--- src/rtl/alu_arbiter.sv ---
// Two-requester front end for a shared single-cycle ALU.
// Each accepted operation runs IDLE -> EXEC -> RESP: operands are latched on accept,
// presented to the ALU for one cycle, and the registered result is returned with a
// one-cycle completion pulse to the requester that issued it.
module alu_arbiter #(
    parameter int unsigned DATA_W     = 8,
    parameter int unsigned FIXED_PRIO = 0
) (
    input  logic              clk,
    input  logic              reset,
    input  logic [1:0]        req_valid,
    output logic [1:0]        req_ready,
    input  logic [1:0]        req0_alu_op,
    input  logic [1:0]        req1_alu_op,
    input  logic [9:0]        req0_funct,
    input  logic [9:0]        req1_funct,
    input  logic [DATA_W-1:0] req0_a,
    input  logic [DATA_W-1:0] req0_b,
    input  logic [DATA_W-1:0] req1_a,
    input  logic [DATA_W-1:0] req1_b,
    output logic              alu_en,
    output logic [1:0]        alu_op_o,
    output logic [9:0]        funct_o,
    output logic [DATA_W-1:0] alu_a_o,
    output logic [DATA_W-1:0] alu_b_o,
    input  logic [DATA_W-1:0] alu_result_i,
    input  logic              alu_zero_i,
    output logic [1:0]        resp_valid,
    output logic [DATA_W-1:0] resp_result,
    output logic              resp_zero,
    output logic              busy
);

    typedef enum logic [1:0] {StIdle, StExec, StResp} state_e;

    state_e            state_q, state_d;
    logic              last_q;      // id of the most recently granted requester
    logic              id_q;        // id of the in-flight operation
    logic [1:0]        op_q;
    logic [9:0]        funct_q;
    logic [DATA_W-1:0] a_q, b_q;
    logic [DATA_W-1:0] result_q;
    logic              zero_q;

    logic [1:0]        grant;
    logic              accept;
    logic              sel_id;

    // Pick a requester: a lone request always wins; on a tie either requester 0
    // (fixed mode) or the one that was not granted last (round-robin).
    always_comb begin
        grant = 2'b00;
        case (req_valid)
            2'b01:   grant = 2'b01;
            2'b10:   grant = 2'b10;
            2'b11: begin
                if (FIXED_PRIO != 0) begin
                    grant = 2'b01;
                end else begin
                    grant = last_q ? 2'b01 : 2'b10;
                end
            end
            default: grant = 2'b00;
        endcase
    end

    // Handshake and next-state decode.
    always_comb begin
        req_ready = (state_q == StIdle) ? grant : 2'b00;
        accept    = |(req_valid & req_ready);
        sel_id    = req_ready[1];
        state_d   = state_q;
        unique case (state_q)
            StIdle:  if (accept) state_d = StExec;
            StExec:  state_d = StResp;
            StResp:  state_d = StIdle;
            default: state_d = StIdle;
        endcase
    end

    // State, round-robin pointer and latched operation.
    always_ff @(posedge clk or posedge reset) begin
        if (reset) begin
            state_q <= StIdle;
            last_q  <= 1'b1;
            id_q    <= 1'b0;
            op_q    <= '0;
            funct_q <= '0;
            a_q     <= '0;
            b_q     <= '0;
        end else begin
            state_q <= state_d;
            if (accept) begin
                last_q  <= sel_id;
                id_q    <= sel_id;
                op_q    <= sel_id ? req1_alu_op : req0_alu_op;
                funct_q <= sel_id ? req1_funct  : req0_funct;
                a_q     <= sel_id ? req1_a      : req0_a;
                b_q     <= sel_id ? req1_b      : req0_b;
            end
        end
    end

    // Capture the ALU output at the end of EXEC; held until the next EXEC.
    always_ff @(posedge clk or posedge reset) begin
        if (reset) begin
            result_q <= '0;
            zero_q   <= 1'b0;
        end else if (state_q == StExec) begin
            result_q <= alu_result_i;
            zero_q   <= alu_zero_i;
        end
    end

    // ALU drive is gated to EXEC so the shared ALU sees zeros when idle.
    always_comb begin
        alu_en      = (state_q == StExec);
        alu_op_o    = alu_en ? op_q    : 2'b00;
        funct_o     = alu_en ? funct_q : 10'd0;
        alu_a_o     = alu_en ? a_q     : '0;
        alu_b_o     = alu_en ? b_q     : '0;
        resp_valid  = (state_q == StResp) ? (id_q ? 2'b10 : 2'b01) : 2'b00;
        resp_result = result_q;
        resp_zero   = zero_q;
        busy        = (state_q != StIdle);
    end

endmodule

--- config.mk ---
export PLATFORM = asap7
export DESIGN_NAME = alu_arbiter
export DESIGN_NICKNAME = d
export VERILOG_FILES = /design/src/rtl/alu_arbiter.sv
export SDC_FILE = /design/constraint.sdc
export NUM_CORES = 1
export LEC_CHECK = 0
export ABC_AREA = 1
export BUFFER_PORTS_ARGS = -buffer_cell BUFx2_ASAP7_75t_R
export CAP_MARGIN = 20
export CORE_UTILIZATION = 51
export CORNER = BC
export DETAILED_ROUTE_END_ITERATION = 6
export GPL_TIMING_DRIVEN = 1
export PLACE_DENSITY = 0.94
export SYNTH_ARGS = -nofsm -noshare
export SYNTH_HDL_FRONTEND = slang
export SYNTH_SLANG_ARGS = --single-unit
export TNS_END_PERCENT = 5
--- constraint.sdc ---
# times in ps, capacitances in fF
create_clock -name clk -period 180 [get_ports clk]
set_input_delay 18 -clock clk [delete_from_list [all_inputs] [get_ports clk]]
set_output_delay 18 -clock clk [all_outputs]
set_load 0.5 [all_outputs]
==> impl_results.html, run 1 <==
<table>
<tr><th>Metric</th><th>Value</th></tr>
<tr><th colspan="2">Final layout</th></tr>
<tr><td>Layout filler cell count</td><td>358</td></tr>
<tr><td>ANT cells</td><td>0</td></tr>
<tr><td>Post-Route Utilization</td><td>0.7582</td></tr>
<tr><td>Number of standard cells in the layout, taps in and fillers out</td><td>581</td></tr>
<tr><td>Share of post-route cells with drive strength above 1</td><td>0.3719</td></tr>
<tr><td>Area growth from synthesis to layout</td><td>43.45%</td></tr>
<tr><td>Post-layout nets</td><td>588</td></tr>
<tr><td>Finished Cell Area</td><td>54.49 sq um</td></tr>
<tr><th colspan="2">Yosys</th></tr>
<tr><td>Synth top area cells</td><td>DFFASRHQNx1_ASAP7_75t_R, AND3x1_ASAP7_75t_R, AOI21x1_ASAP7_75t_R</td></tr>
<tr><td>Sequential area share after synthesis</td><td>0.4092</td></tr>
<tr><td>Gate count after technology mapping</td><td>312</td></tr>
<tr><td>Most numerous cell in the Yosys netlist</td><td>INVx1_ASAP7_75t_R</td></tr>
<tr><td>Most used DFF post-synth</td><td>DFFASRHQNx1_ASAP7_75t_R</td></tr>
<tr><td>Post-Synthesis Mean Instance Area</td><td>~0.12 sq um</td></tr>
<tr><td>Number of distinct standard cells referenced by the synthesized netlist</td><td>18</td></tr>
<tr><td>Register bit total from synthesis</td><td>41</td></tr>
<tr><td>Share of Yosys cell area claimed by the top area cell type</td><td>0.4092</td></tr>
<tr><td>Post-synth ARST share</td><td>1.000</td></tr>
<tr><td>Biggest area consumer among synthesized cells</td><td>DFFASRHQNx1_ASAP7_75t_R</td></tr>
<tr><td>Netlist Area Pre-Place</td><td>37.98 sq um</td></tr>
<tr><td>Warnings, synthesis</td><td>1</td></tr>
<tr><td>Commonest cells in the synthesized netlist</td><td>INVx1_ASAP7_75t_R, AND3x1_ASAP7_75t_R, DFFASRHQNx1_ASAP7_75t_R</td></tr>
<tr><th colspan="2">Floorplan</th></tr>
<tr><td>Die Area</td><td>113.0 sq um</td></tr>
<tr><td>Row count</td><td>31</td></tr>
<tr><td>Die Span X</td><td>approximately 11 um</td></tr>
<tr><td>Number of primary I/O pins</td><td>about 110</td></tr>
<tr><td>Placeable Area</td><td>71.86 sq um</td></tr>
<tr><td>Initial core utilization</td><td>0.5285</td></tr>
<tr><td>Height of the chip</td><td>~11 um</td></tr>
<tr><th colspan="2">Min path</th></tr>
<tr><td>HP Class</td><td>input port to flop</td></tr>
<tr><td>Cell count of the worst hold path</td><td>3</td></tr>
<tr><td>Worst hold start</td><td>alu_zero_i</td></tr>
<tr><td>Capture endpoint of the worst hold path</td><td>resp_zero</td></tr>
<tr><th colspan="2">GRT</th></tr>
<tr><td>Grt ovf</td><td>0</td></tr>
<tr><td>Number of global-route vias before repair</td><td>approximately 3400</td></tr>
<tr><td>M4 global-route usage</td><td>0.04681</td></tr>
<tr><td>Global-route wire length before repair</td><td>1.524 mm</td></tr>
<tr><td>Global-route usage over all layers</td><td>0.1063</td></tr>
<tr><td>Global-route M3 utilization</td><td>0.2271</td></tr>
<tr><td>Largest net degree at the start of global routing</td><td>32</td></tr>
<tr><td>Routing layer with the top usage in global route</td><td>M3</td></tr>
<tr><td>M2 routing resource usage after global routing</td><td>0.2073</td></tr>
<tr><th colspan="2">Clocking</th></tr>
<tr><td>Inserted Clock Buffers</td><td>5</td></tr>
<tr><td>TritonCTS Sinks</td><td>41</td></tr>
<tr><td>Cell chosen for the clock root</td><td>BUFx2_ASAP7_75t_R</td></tr>
<tr><td>Clock latency at the later pin of the worst-skew pair</td><td>roughly 38 ps</td></tr>
<tr><td>TritonCTS clock tree</td><td>built</td></tr>
<tr><td>H-Tree Level Count</td><td>2</td></tr>
<tr><td>Clock-pin transition on the worst setup and hold timing paths</td><td>about 27 ps</td></tr>
<tr><td>Buffers from clock root to sink, at most</td><td>2</td></tr>
<tr><th colspan="2">Timing</th></tr>
<tr><td>Worst Setup Slack, final</td><td>-7.094 ps</td></tr>
<tr><td>Transition time at the pin with the least slew margin</td><td>70.67 ps</td></tr>
<tr><td>Final hold violation count</td><td>0</td></tr>
<tr><td>Number of max-slew violations in the final report</td><td>0</td></tr>
<tr><td>Tcrit/Tclk final</td><td>1.039</td></tr>
<tr><td>Worst Hold Margin</td><td>about 0.56 ps</td></tr>
<tr><td>Count of final setup violators</td><td>18</td></tr>
<tr><td>Timing-limited maximum frequency</td><td>5345 MHz</td></tr>
<tr><td>Slew headroom</td><td>0.7791</td></tr>
<tr><td>Setup clock skew after layout</td><td>2.760 ps</td></tr>
<tr><td>Min Clock Period, post-route</td><td>187.1 ps</td></tr>
<tr><td>Setup_tns</td><td>-33.59 ps</td></tr>
<tr><td>RSZ-0062 raised after global routing</td><td>true</td></tr>
<tr><th colspan="2">Placed design</th></tr>
<tr><td>Final RePlAce weighted congestion</td><td>0.5365</td></tr>
<tr><td>Total placed cells including tap cells</td><td>517</td></tr>
<tr><td>Instance area at placement</td><td>49.09 sq um</td></tr>
<tr><td>Half-perimeter wire length of the detailed placement result</td><td>around 660 um</td></tr>
<tr><td>Place WS</td><td>16.74 ps</td></tr>
<tr><td>IO Port Bufs</td><td>111</td></tr>
<tr><th colspan="2">Pwr</th></tr>
<tr><td>Gate power share</td><td>0.644</td></tr>
<tr><td>Power share of the clock group</td><td>0.071</td></tr>
<tr><td>Seq pwr share</td><td>0.285</td></tr>
<tr><td>Psw</td><td>1.073 mW</td></tr>
<tr><td>Static Leakage</td><td>27.33 nW</td></tr>
<tr><td>Internal power</td><td>1.406 mW</td></tr>
<tr><td>Switching power share of the total</td><td>0.4329</td></tr>
<tr><td>Power per standard cell area</td><td>approximately 46000 nW/um^2</td></tr>
<tr><td>Worst IR Drop VDD</td><td>11380 uV</td></tr>
<tr><td>Final Power</td><td>between 2 and 2.5 mW</td></tr>
<tr><th colspan="2">Critical path</th></tr>
<tr><td>Worst reg2reg path endpoint</td><td>a_q[3]</td></tr>
<tr><td>Worst path arrival time</td><td>169 ps</td></tr>
<tr><td>Critical path origin</td><td>state_q[0]</td></tr>
<tr><td>Register-to-Register Setup Slack</td><td>-0.9 ps</td></tr>
<tr><td>Cell-by-cell listing of the critical path</td><td>BUFx3, NAND3x1, NOR2x1, BUFx10, BUFx6f</td></tr>
<tr><td>Critical-path top delay cell</td><td>DFFASRHQNx1_ASAP7_75t_R</td></tr>
<tr><td>Largest driver fanout on the critical path</td><td>3</td></tr>
<tr><td>Worst reg2reg path depth</td><td>7</td></tr>
<tr><td>Biggest cell delay along the critical path</td><td>48 ps</td></tr>
<tr><td>Startpoint-to-endpoint class of the critical path</td><td>flop to output port</td></tr>
<tr><td>Kind of cell adding the most delay to the critical path</td><td>buffers and inverters</td></tr>
<tr><td>Worst path bufs/invs</td><td>3</td></tr>
<tr><td>Worst r2r src</td><td>last_q</td></tr>
<tr><td>Critical path endpoint category</td><td>output port</td></tr>
<tr><td>Crit path required time</td><td>between 150 and 200 ps</td></tr>
<tr><td>Worst Setup Start Kind</td><td>flop</td></tr>
<tr><th colspan="2">Routing</th></tr>
<tr><td>Routed length on M2</td><td>292 um</td></tr>
<tr><td>Remaining antenna violation count after routing</td><td>0</td></tr>
<tr><td>Average vias per placed instance</td><td>roughly 6.0</td></tr>
<tr><td>Wirelength per Cell</td><td>between 1.5 and 2 um</td></tr>
<tr><td>M4 layer wire length in the routed design</td><td>approximately 140 um</td></tr>
<tr><td>DRT Pass-1 Iters</td><td>4</td></tr>
<tr><td>Final WL</td><td>979 um</td></tr>
<tr><td>M3 routed wirelength</td><td>roughly 500 um</td></tr>
<tr><td>Post-route DRC violation count</td><td>0</td></tr>
<tr><td>Iteration-0 DRC count of the detailed router</td><td>57</td></tr>
<tr><td>Total number of vias</td><td>around 3500</td></tr>
<tr><th colspan="2">Outcome</th></tr>
<tr><td>Violated checks</td><td>negative setup slack</td></tr>
<tr><td>Status</td><td>finished with violations</td></tr>
<tr><th colspan="2">Flow run</th></tr>
<tr><td>Number of maximum-capacitance violations</td><td>0</td></tr>
</table>
-- per-layer routing --
| metal | up-vias | part of all wire |
|---|---|---|
| M6 | 0 | 0 |
| M4 | 64 | 0.14 |
| M7 | - | 0 |
| M2 | 1802 | 0.30 |
| M1 | 1339 | - |
| M3 | 283 | 0.50 |
| M5 | 0 | 0.055 |
-- logic make-up (layout without fill, tap and decap cells) --
family                 after synthesis  after routing  share of synthesized area
AND/OR/NAND/NOR                    102            102                     0.2399
buffers and inverters               97            264                     0.1401
AO/OA/AOI/OAI                       71             71                     0.2096
flip-flops                          41             41                     0.4092
other                                1             41                   0.001152
-- cells in the final DEF, fill, tap and decap left out --
master,count
NAND2x2_ASAP7_75t_R,1
NOR2x2_ASAP7_75t_R,1
BUFx2_ASAP7_75t_R,157
INVx3_ASAP7_75t_R,1
BUFx4f_ASAP7_75t_R,1
INVx1_ASAP7_75t_R,73
BUFx6f_ASAP7_75t_R,7
BUFx10_ASAP7_75t_R,1
NAND3x1_ASAP7_75t_R,1
AO21x1_ASAP7_75t_R,11
NAND2x1_ASAP7_75t_R,30
TIEHIx1_ASAP7_75t_R,41
NOR2x1_ASAP7_75t_R,11
INVx5_ASAP7_75t_R,1
BUFx8_ASAP7_75t_R,1
OAI21x1_ASAP7_75t_R,29
DFFASRHQNx1_ASAP7_75t_R,41
BUFx4_ASAP7_75t_R,1
AOI21x1_ASAP7_75t_R,31
BUFx3_ASAP7_75t_R,21
AND3x1_ASAP7_75t_R,58
-- power groups by stage --
stage          clock, mW  sequential [mW]  combinational (mW)
2_1_floorplan          0            0.711                1.16
3_5_place_dp           0            0.726                1.44
4_1_cts            0.177            0.705                1.53
3_3_place_gp           0            0.723                1.42
5_1_grt            0.186            0.715                1.67
6_report           0.177            0.707                1.60
-- worst max-delay path by stage --
stage	end	slack, ps	cells after the start
finish	req_ready[0]	-7	5
global route	req_ready[0]	-12	5
CTS	req_ready[0]	-16	5
detailed placement	resp_result[6]	17	5
global placement	alu_en	19	4
floorplan	a_q[3]	23	7
-- worst register-to-register path, delay by kind of cell (launching register included) --
kind                   cells  stage delay [ps]
flip-flops                 1               54
AND/OR/NAND/NOR            2               32
buffers and inverters      3               53
AO/OA/AOI/OAI              2               29
-- sequential cells by signal (all words and copies together), names as in the netlist --
name	cells
op_q	2
resp_zero	1
state_q	2
resp_result	8
funct_q	10
last_q	1
a_q	8
id_q	1
b_q	8
-- cell type report --
cell class	instances	area (sq um)	area share
clock buffers	7	0.6124	0.01124
tie cells	41	1.793	0.03291
inverters	75	3.368	0.06181
flip-flops and latches	41	15.54	0.2853
repair buffers	182	14.29	0.2622
multi-input cells	173	17.07	0.3134
well taps	62	1.808	0.03318
-- timing repair --
item | in CTS | in global routing
setup buffers | 5 | 8
resized for setup | 7 | 9
hold buffers | 38 | 6
gates cloned | 1 | 0
endpoints found under the hold margin | 55 | 6
endpoints found under the setup margin | 33 | 38
pin swaps | 1 | 2
(Power assumes the default switching activity.)
==> run 2, diff against run 1 <==
- ABC_AREA: 1 -> unset
- CORE_UTILIZATION: 51 -> 49
- GPL_TIMING_DRIVEN: 1 -> unset
- SLEW_MARGIN: unset -> 10
==> run 2 against run 1 <==
The run still ends with negative setup slack unresolved; critical path depth unchanged; clock power decreased by 7%; non-clock buffer count fell by 51; via count fell by 17%; clock-buffer cell count rose by 1; register-to-register slack worse by 5 ps; largest power group unchanged; final cell count fell by 19%; die area is 7.8% lower; sequential power rose by 4.0%; highest routed layer unchanged; first-iteration DRC count is 3.5% lower; global-route usage fell by 1.0 points.
==> impl_results.html, run 2 <==
<table>
<tr><th>Metric</th><th>Value</th></tr>
<tr><th colspan="2">Outcome</th></tr>
<tr><td>Status</td><td>finished with violations</td></tr>
<tr><td>Violated checks</td><td>negative setup slack</td></tr>
<tr><th colspan="2">Placed design</th></tr>
<tr><td>Total placed cells including tap cells</td><td>between 400 and 500</td></tr>
<tr><td>Half-perimeter wire length of the detailed placement result</td><td>a little over 600 um</td></tr>
<tr><td>IO Port Bufs</td><td>111</td></tr>
<tr><td>Instance area at placement</td><td>44.21 sq um</td></tr>
<tr><td>Final RePlAce weighted congestion</td><td>approximately 0.53</td></tr>
<tr><th colspan="2">Routing</th></tr>
<tr><td>Routed length on M2</td><td>237 um</td></tr>
<tr><td>Wirelength per Cell</td><td>1.681 um</td></tr>
<tr><td>Average vias per placed instance</td><td>6.179</td></tr>
<tr><td>M4 layer wire length in the routed design</td><td>~120 um</td></tr>
<tr><td>Total number of vias</td><td>2904</td></tr>
<tr><td>Final WL</td><td>790 um</td></tr>
<tr><td>Iteration-0 DRC count of the detailed router</td><td>55</td></tr>
<tr><td>Post-route DRC violation count</td><td>0</td></tr>
<tr><td>DRT Pass-1 Iters</td><td>2</td></tr>
<tr><td>M3 routed wirelength</td><td>around 390 um</td></tr>
<tr><td>Remaining antenna violation count after routing</td><td>0</td></tr>
<tr><th colspan="2">Floorplan</th></tr>
<tr><td>Die Area</td><td>104.1 sq um</td></tr>
<tr><td>Number of primary I/O pins</td><td>112</td></tr>
<tr><td>Die Span X</td><td>slightly above 10 um</td></tr>
<tr><td>Placeable Area</td><td>66.05 sq um</td></tr>
<tr><td>Row count</td><td>30</td></tr>
<tr><td>Initial core utilization</td><td>0.4996</td></tr>
<tr><td>Height of the chip</td><td>10.21 um</td></tr>
<tr><th colspan="2">Yosys</th></tr>
<tr><td>Warnings, synthesis</td><td>1</td></tr>
<tr><td>Compound-gate portion of the synthesized area</td><td>0.1432</td></tr>
<tr><td>Netlist Area Pre-Place</td><td>33.00 sq um</td></tr>
<tr><td>Post-Synthesis Mean Instance Area</td><td>0.1315 sq um</td></tr>
<tr><td>Post-synth ARST share</td><td>1.000</td></tr>
<tr><td>Gate count after technology mapping</td><td>251</td></tr>
<tr><td>Most used DFF post-synth</td><td>DFFASRHQNx1_ASAP7_75t_R</td></tr>
<tr><td>Number of distinct standard cells referenced by the synthesized netlist</td><td>18</td></tr>
<tr><td>Xor-xnor portion of the synthesized cell area</td><td>0</td></tr>
<tr><td>Sequential area share after synthesis</td><td>0.4711</td></tr>
<tr><td>Most numerous cell in the Yosys netlist</td><td>OR3x1_ASAP7_75t_R</td></tr>
<tr><td>Synth top area cells</td><td>DFFASRHQNx1_ASAP7_75t_R, OR3x1_ASAP7_75t_R, OA211x2_ASAP7_75t_R</td></tr>
<tr><td>Register bit total from synthesis</td><td>41</td></tr>
<tr><td>Commonest cells in the synthesized netlist</td><td>OR3x1_ASAP7_75t_R, INVx1_ASAP7_75t_R, DFFASRHQNx1_ASAP7_75t_R</td></tr>
<tr><td>Adder-cell share of the synthesized area</td><td>0</td></tr>
<tr><td>Share of Yosys cell area claimed by the top area cell type</td><td>0.4711</td></tr>
<tr><td>Largest family of logic cells by synthesized area</td><td>simple AND/OR/NAND/NOR gates</td></tr>
<tr><td>Basic-gate share of the synthesized area counting and, or, nand and nor cells</td><td>0.2673</td></tr>
<tr><td>Biggest area consumer among synthesized cells</td><td>DFFASRHQNx1_ASAP7_75t_R</td></tr>
<tr><th colspan="2">Min path</th></tr>
<tr><td>Cell count of the worst hold path</td><td>3</td></tr>
<tr><td>Worst hold start</td><td>req_valid[0]</td></tr>
<tr><td>Capture endpoint of the worst hold path</td><td>id_q</td></tr>
<tr><td>HP Class</td><td>input port to flop</td></tr>
<tr><th colspan="2">Final layout</th></tr>
<tr><td>Finished Cell Area</td><td>45.80 sq um</td></tr>
<tr><td>Commonest cells after routing, fill and taps aside</td><td>BUFx2_ASAP7_75t_R, OR3x1_ASAP7_75t_R, INVx1_ASAP7_75t_R</td></tr>
<tr><td>Layout filler cell count</td><td>roughly 370</td></tr>
<tr><td>Commonest non-fill, non-tap cell in the layout</td><td>BUFx2_ASAP7_75t_R</td></tr>
<tr><td>Largest register FFs</td><td>10</td></tr>
<tr><td>Share of post-route cells with drive strength above 1</td><td>0.4463</td></tr>
<tr><td>ANT cells</td><td>0</td></tr>
<tr><td>Post-Route Utilization</td><td>0.6934</td></tr>
<tr><td>Post-layout nets</td><td>approximately 480</td></tr>
<tr><td>Area growth from synthesis to layout</td><td>38.80%</td></tr>
<tr><td>Register with the highest flop count</td><td>funct_q</td></tr>
<tr><td>Number of standard cells in the layout, taps in and fillers out</td><td>470</td></tr>
<tr><th colspan="2">Pwr</th></tr>
<tr><td>Power per standard cell area</td><td>47010 nW/um^2</td></tr>
<tr><td>Worst IR Drop VDD</td><td>between 10000 and 15000 uV</td></tr>
<tr><td>Static Leakage</td><td>23.08 nW</td></tr>
<tr><th colspan="2">Timing</th></tr>
<tr><td>Worst Setup Slack, final</td><td>-10.56 ps</td></tr>
<tr><td>Min Clock Period, post-route</td><td>190.6 ps</td></tr>
<tr><td>Setup clock skew after layout</td><td>3.219 ps</td></tr>
<tr><td>Count of final setup violators</td><td>56</td></tr>
<tr><td>Transition time at the pin with the least slew margin</td><td>around 64 ps</td></tr>
<tr><td>Final hold violation count</td><td>0</td></tr>
<tr><td>Slew headroom</td><td>0.7987</td></tr>
<tr><td>Tcrit/Tclk final</td><td>1.059</td></tr>
<tr><td>Setup_tns</td><td>-331.4 ps</td></tr>
<tr><td>Timing-limited maximum frequency</td><td>5248 MHz</td></tr>
<tr><td>Number of max-slew violations in the final report</td><td>0</td></tr>
<tr><td>RSZ-0062 raised after global routing</td><td>true</td></tr>
<tr><th colspan="2">Clocking</th></tr>
<tr><td>Inserted Clock Buffers</td><td>5</td></tr>
<tr><td>Buffers from clock root to sink, at most</td><td>2</td></tr>
<tr><td>Cell chosen for the clock root</td><td>BUFx2_ASAP7_75t_R</td></tr>
<tr><td>TritonCTS Sinks</td><td>between 40 and 50</td></tr>
<tr><td>H-Tree Level Count</td><td>2</td></tr>
<tr><td>Clock-pin transition on the worst setup and hold timing paths</td><td>27 ps</td></tr>
<tr><td>Clock latency at the later pin of the worst-skew pair</td><td>39 ps</td></tr>
<tr><td>TritonCTS clock tree</td><td>built</td></tr>
<tr><th colspan="2">GRT</th></tr>
<tr><td>Global-route wire length before repair</td><td>approximately 1.2 mm</td></tr>
<tr><td>Number of global-route vias before repair</td><td>2880</td></tr>
<tr><td>Grt ovf</td><td>0</td></tr>
<tr><td>Global-route usage over all layers</td><td>0.09585</td></tr>
<tr><td>Largest net degree at the start of global routing</td><td>33</td></tr>
<tr><th colspan="2">Critical path</th></tr>
<tr><td>Worst reg2reg path endpoint</td><td>funct_q[6]</td></tr>
<tr><td>Worst reg2reg path depth</td><td>6</td></tr>
<tr><td>Register-to-Register Setup Slack</td><td>-6 ps</td></tr>
<tr><td>Worst r2r src</td><td>state_q[0]</td></tr>
<tr><td>Largest driver fanout on the critical path</td><td>8</td></tr>
<tr><td>Worst path arrival time</td><td>around 170 ps</td></tr>
<tr><td>Startpoint-to-endpoint class of the critical path</td><td>flop to output port</td></tr>
<tr><td>Critical path endpoint category</td><td>output port</td></tr>
<tr><td>Critical path origin</td><td>state_q[0]</td></tr>
<tr><td>Crit path required time</td><td>approximately 160 ps</td></tr>
<tr><td>Worst Setup Start Kind</td><td>flop</td></tr>
<tr><th colspan="2">Flow run</th></tr>
<tr><td>Number of maximum-capacitance violations</td><td>0</td></tr>
</table>
## run 2: cell count changes in the layout (fill, tap and decap cells not counted), moves of 13 or more
cell / change
BUFx2_ASAP7_75t_R: -37
OR3x1_ASAP7_75t_R: +65
NOR2x1_ASAP7_75t_R: +17
OA211x2_ASAP7_75t_R: +28
AND3x1_ASAP7_75t_R: -56
NAND2x1_ASAP7_75t_R: -29
BUFx3_ASAP7_75t_R: -13
INVx1_ASAP7_75t_R: -28
AOI21x1_ASAP7_75t_R: -30
OAI21x1_ASAP7_75t_R: -27
## run 2: cell families after synthesis
group           Yosys count
flops                    41
compound gates           42
simple gates            100
other cells               1
buf+inv                  67
## run 2: cell type report
class | instances | area, sq um | area share
Tap cell | 60 | 1.750 | 0.03820
Multi-Input combinational cell | 142 | 13.63 | 0.2977
Timing Repair Buffer | 131 | 10.41 | 0.2273
Sequential cell | 41 | 15.54 | 0.3394
Inverter | 47 | 2.085 | 0.04553
Tie cell | 41 | 1.793 | 0.03916
Clock buffer | 8 | 0.5832 | 0.01273
## run 2: per-stage QoR
stage	total power [mW]	hold slack, ps	setup WS [ps]
CTS	2.148	1.294	-8.934
finish	2.153	1.996	-10.56
global placement	1.898	41.66	9.455
global route	2.229	0.8588	-15.75
floorplan	1.621	29.05	11.50
detailed placement	1.920	41.50	5.927
## run 2: how the worst max path moves through the flow
stage | end | slack (ps) | depth (start not counted)
after detailed placement | b_q[3] | 6 | 5
after floorplan | a_q[7] | 12 | 6
after global placement | op_q[1] | 9 | 5
after global routing | alu_a_o[6] | -16 | 5
final | alu_a_o[3] | -11 | 5
after CTS | alu_a_o[5] | -9 | 5
## run 2: what timing repair did
item	CTS	global route
pin swaps	1	12
gates cloned	2	0
hold buffers	1	0
endpoints found under the setup margin	30	61
endpoints found under the hold margin	15	0
resized for setup	11	2
setup buffers	4	0
## run 2: report_power, final
part | internal, mW | switching, mW | total [mW] | leakage (nW)
combinational | 0.685 | 0.568 | 1.25 | 17.7
sequential | 0.619 | 0.116 | 0.735 | 5.01
clock | 0.0587 | 0.107 | 0.165 | 0.348
total | 1.36 | 0.791 | 2.15 | 23.1
## run 2: metal layers
layer,share of wire,GRT usage,vias up
M7,0,0,-
M6,0,0,0
M5,0.066,0.03711,0
M4,0.15,0.05409,60
M3,0.49,0.1988,252
M2,0.30,0.1806,1495
M1,-,-,1097
## run 2: worst max-delay path: stages, from the launching register on
cell	delay (ps)
DFFASRHQNx1_ASAP7_75t_R	52
BUFx6f_ASAP7_75t_R	18
OR2x6_ASAP7_75t_R	21
BUFx6f_ASAP7_75t_R	17
NOR2x1_ASAP7_75t_R	9
BUFx2_ASAP7_75t_R	14
==> run 3, diff against run 2 <==
- CORE_MARGIN: unset -> 1
- RECOVER_POWER: unset -> 25
==> run 3 against run 2 <==
The flow still finishes with violations (negative setup slack); critical path depth is the same; combinational power hardly changed; clock power about the same; final cell count did not move; core utilization barely moved; critical endpoint unchanged; via count is essentially flat; critical path type unchanged; first-iteration DRC count unchanged.
==> impl_results.html, run 3 (synthesized netlist as in run 2, its figures left out) <==
<table>
<tr><th>Metric</th><th>Value</th></tr>
<tr><th colspan="2">Outcome</th></tr>
<tr><td>Status</td><td>finished with violations</td></tr>
<tr><td>Violated checks</td><td>negative setup slack</td></tr>
<tr><th colspan="2">Final layout</th></tr>
<tr><td>Finished Cell Area</td><td>45.77 sq um</td></tr>
<tr><td>Commonest cells after routing, fill and taps aside</td><td>BUFx2_ASAP7_75t_R, OR3x1_ASAP7_75t_R, INVx1_ASAP7_75t_R</td></tr>
<tr><td>Register with the highest flop count</td><td>funct_q</td></tr>
<tr><td>Layout filler cell count</td><td>368</td></tr>
<tr><td>Largest register FFs</td><td>10</td></tr>
<tr><td>Area growth from synthesis to layout</td><td>38.71%</td></tr>
<tr><td>Share of post-route cells with drive strength above 1</td><td>0.4463</td></tr>
<tr><td>Commonest non-fill, non-tap cell in the layout</td><td>BUFx2_ASAP7_75t_R</td></tr>
<tr><td>ANT cells</td><td>0</td></tr>
<tr><td>Area taken by flip-flops and latches</td><td>15.54 sq um</td></tr>
<tr><td>Post-layout nets</td><td>about 480</td></tr>
<tr><td>Area occupied by multi-input gates</td><td>13.63 sq um</td></tr>
<tr><th colspan="2">Pwr</th></tr>
<tr><td>Power share of the clock group</td><td>0.077</td></tr>
<tr><td>Seq pwr share</td><td>0.341</td></tr>
<tr><td>Power per standard cell area</td><td>47040 nW/um^2</td></tr>
<tr><td>Switching power share of the total</td><td>0.3674</td></tr>
<tr><td>Psw</td><td>0.7909 mW</td></tr>
<tr><td>Static Leakage</td><td>23.04 nW</td></tr>
<tr><td>Worst IR Drop VDD</td><td>11370 uV</td></tr>
<tr><td>Gate power share</td><td>0.582</td></tr>
<tr><td>Internal power</td><td>about 1.4 mW</td></tr>
<tr><th colspan="2">Clocking</th></tr>
<tr><td>Clock latency at the later pin of the worst-skew pair</td><td>between 30 and 40 ps</td></tr>
<tr><td>Inserted Clock Buffers</td><td>5</td></tr>
<tr><td>Cell chosen for the clock root</td><td>BUFx2_ASAP7_75t_R</td></tr>
<tr><td>Buffers from clock root to sink, at most</td><td>2</td></tr>
<tr><td>H-Tree Level Count</td><td>2</td></tr>
<tr><td>TritonCTS Sinks</td><td>41</td></tr>
<tr><td>TritonCTS clock tree</td><td>built</td></tr>
<tr><td>Clock-pin transition on the worst setup and hold timing paths</td><td>about 27 ps</td></tr>
<tr><th colspan="2">Timing</th></tr>
<tr><td>Tcrit/Tclk final</td><td>1.059</td></tr>
<tr><td>Final hold violation count</td><td>0</td></tr>
<tr><td>Worst Hold Margin</td><td>1.997 ps</td></tr>
<tr><td>Slew headroom</td><td>0.7256</td></tr>
<tr><td>Setup_tns</td><td>-331.4 ps</td></tr>
<tr><td>Transition time at the pin with the least slew margin</td><td>between 80 and 90 ps</td></tr>
<tr><td>Min Clock Period, post-route</td><td>190.6 ps</td></tr>
<tr><td>Timing-limited maximum frequency</td><td>around 5200 MHz</td></tr>
<tr><td>Number of max-slew violations in the final report</td><td>0</td></tr>
<tr><td>Setup clock skew after layout</td><td>3.218 ps</td></tr>
<tr><td>Count of final setup violators</td><td>56</td></tr>
<tr><td>RSZ-0062 raised after global routing</td><td>true</td></tr>
<tr><td>Worst Setup Slack, final</td><td>-10.56 ps</td></tr>
<tr><th colspan="2">Floorplan</th></tr>
<tr><td>Number of primary I/O pins</td><td>112</td></tr>
<tr><td>Initial core utilization</td><td>0.4996</td></tr>
<tr><td>Die Span X</td><td>10.21 um</td></tr>
<tr><td>Die Area</td><td>104.1 sq um</td></tr>
<tr><td>Row count</td><td>30</td></tr>
<tr><td>Height of the chip</td><td>10.21 um</td></tr>
<tr><td>Placeable Area</td><td>66.05 sq um</td></tr>
<tr><th colspan="2">Routing</th></tr>
<tr><td>Post-route DRC violation count</td><td>0</td></tr>
<tr><td>M4 layer wire length in the routed design</td><td>~120 um</td></tr>
<tr><td>Final WL</td><td>790 um</td></tr>
<tr><td>Total number of vias</td><td>between 2000 and 3000</td></tr>
<tr><td>Wirelength per Cell</td><td>1.681 um</td></tr>
<tr><td>DRT Pass-1 Iters</td><td>2</td></tr>
<tr><td>Routed length on M2</td><td>237 um</td></tr>
<tr><td>Remaining antenna violation count after routing</td><td>0</td></tr>
<tr><td>Average vias per placed instance</td><td>6.174</td></tr>
<tr><td>M3 routed wirelength</td><td>385 um</td></tr>
<tr><td>Iteration-0 DRC count of the detailed router</td><td>55</td></tr>
<tr><th colspan="2">Placed design</th></tr>
<tr><td>Half-perimeter wire length of the detailed placement result</td><td>610.2 um</td></tr>
<tr><td>Final RePlAce weighted congestion</td><td>0.5281</td></tr>
<tr><td>Place WS</td><td>5.927 ps</td></tr>
<tr><td>Instance area at placement</td><td>around 44 sq um</td></tr>
<tr><td>IO Port Bufs</td><td>111</td></tr>
<tr><th colspan="2">Critical path</th></tr>
<tr><td>Cell-by-cell listing of the critical path</td><td>BUFx6f, OR2x6, BUFx6f, NOR2x1, BUFx2</td></tr>
<tr><td>Worst path arrival time</td><td>173 ps</td></tr>
<tr><td>Critical-path top delay cell</td><td>DFFASRHQNx1_ASAP7_75t_R</td></tr>
<tr><td>Largest driver fanout on the critical path</td><td>8</td></tr>
<tr><td>Biggest cell delay along the critical path</td><td>52 ps</td></tr>
<tr><td>Worst Setup Start Kind</td><td>flop</td></tr>
<tr><td>Library cell appearing most often on the critical path</td><td>BUFx6f_ASAP7_75t_R</td></tr>
<tr><td>Worst path bufs/invs</td><td>3</td></tr>
<tr><td>Kind of cell adding the most delay to the critical path</td><td>flip-flops</td></tr>
<tr><td>Critical path endpoint category</td><td>output port</td></tr>
<tr><td>Startpoint-to-endpoint class of the critical path</td><td>flop to output port</td></tr>
<tr><td>Crit path required time</td><td>162 ps</td></tr>
<tr><th colspan="2">Min path</th></tr>
<tr><td>HP Class</td><td>input port to flop</td></tr>
<tr><th colspan="2">GRT</th></tr>
<tr><td>Largest net degree at the start of global routing</td><td>33</td></tr>
<tr><td>Number of global-route vias before repair</td><td>2880</td></tr>
<tr><td>Global-route wire length before repair</td><td>1.246 mm</td></tr>
<tr><td>Global-route usage over all layers</td><td>0.09585</td></tr>
<tr><td>Grt ovf</td><td>0</td></tr>
<tr><th colspan="2">Flow run</th></tr>
<tr><td>Number of maximum-capacitance violations</td><td>0</td></tr>
</table>
## run 3: cell count changes in the layout (fill, tap and decap cells not counted)
cell / delta
BUFx2_ASAP7_75t_R: +2
BUFx3_ASAP7_75t_R: -2
## run 3: final timing paths
path	from	cells after the start	to	slack, ps
min in group asynchronous	reset	4	resp_result[6]	8
hold reg to reg	resp_result[7]	2	resp_result[7]	50
setup / recovery	state_q[0]	5	alu_a_o[3]	-11
setup reg to reg	state_q[0]	6	funct_q[6]	-6
hold / removal	req_valid[0]	3	id_q	2
max in group asynchronous	reset	4	last_q	118
## run 3: per-stage QoR
step                std cells  utilization  total power, mW
floorplan                 291            -            1.621
global placement          455       0.6693            1.898
detailed placement        455       0.6693            1.920
CTS                       470       0.6921            2.148
global route              470       0.6929            2.229
finish                    470       0.6929            2.153
## run 3: cell type report
cell class / count / area share
Inverter: 47 / 0.04556
Multi-Input combinational cell: 142 / 0.2979
Sequential cell: 41 / 0.3396
Tap cell: 60 / 0.03823
Timing Repair Buffer: 131 / 0.2268
Clock buffer: 8 / 0.01274
Tie cell: 41 / 0.03918
## run 3: tightest hold or removal path, stage by stage
cell and delay (ps):
BUFx2_ASAP7_75t_R 13, NAND2x1_ASAP7_75t_R 9, AO21x1_ASAP7_75t_R 15
## run 3: timing repair
action | CTS | global route
pin swaps | 1 | 12
hold buffers | 1 | 0
setup buffers | 4 | 0
resized for setup | 11 | 2
hold endpoints to repair | 15 | 0
setup endpoints to repair | 30 | 61
cloned | 2 | 0
## run 3: power by group through the flow
stage / combinational (mW) / sequential [mW] / clock [mW]
2_1_floorplan: 0.884 / 0.736 / 0
3_3_place_gp: 1.16 / 0.743 / 0
3_5_place_dp: 1.17 / 0.747 / 0
4_1_cts: 1.25 / 0.734 / 0.166
5_1_grt: 1.31 / 0.745 / 0.174
6_report: 1.25 / 0.735 / 0.165
## run 3: metal layers
metal | vias to the layer above | share of wire | global-route usage
M6 | 0 | 0 | 0
M3 | 252 | 0.49 | 0.1988
M1 | 1097 | - | -
M5 | 0 | 0.066 | 0.03711
M4 | 60 | 0.15 | 0.05409
M7 | - | 0 | 0
M2 | 1493 | 0.30 | 0.1806
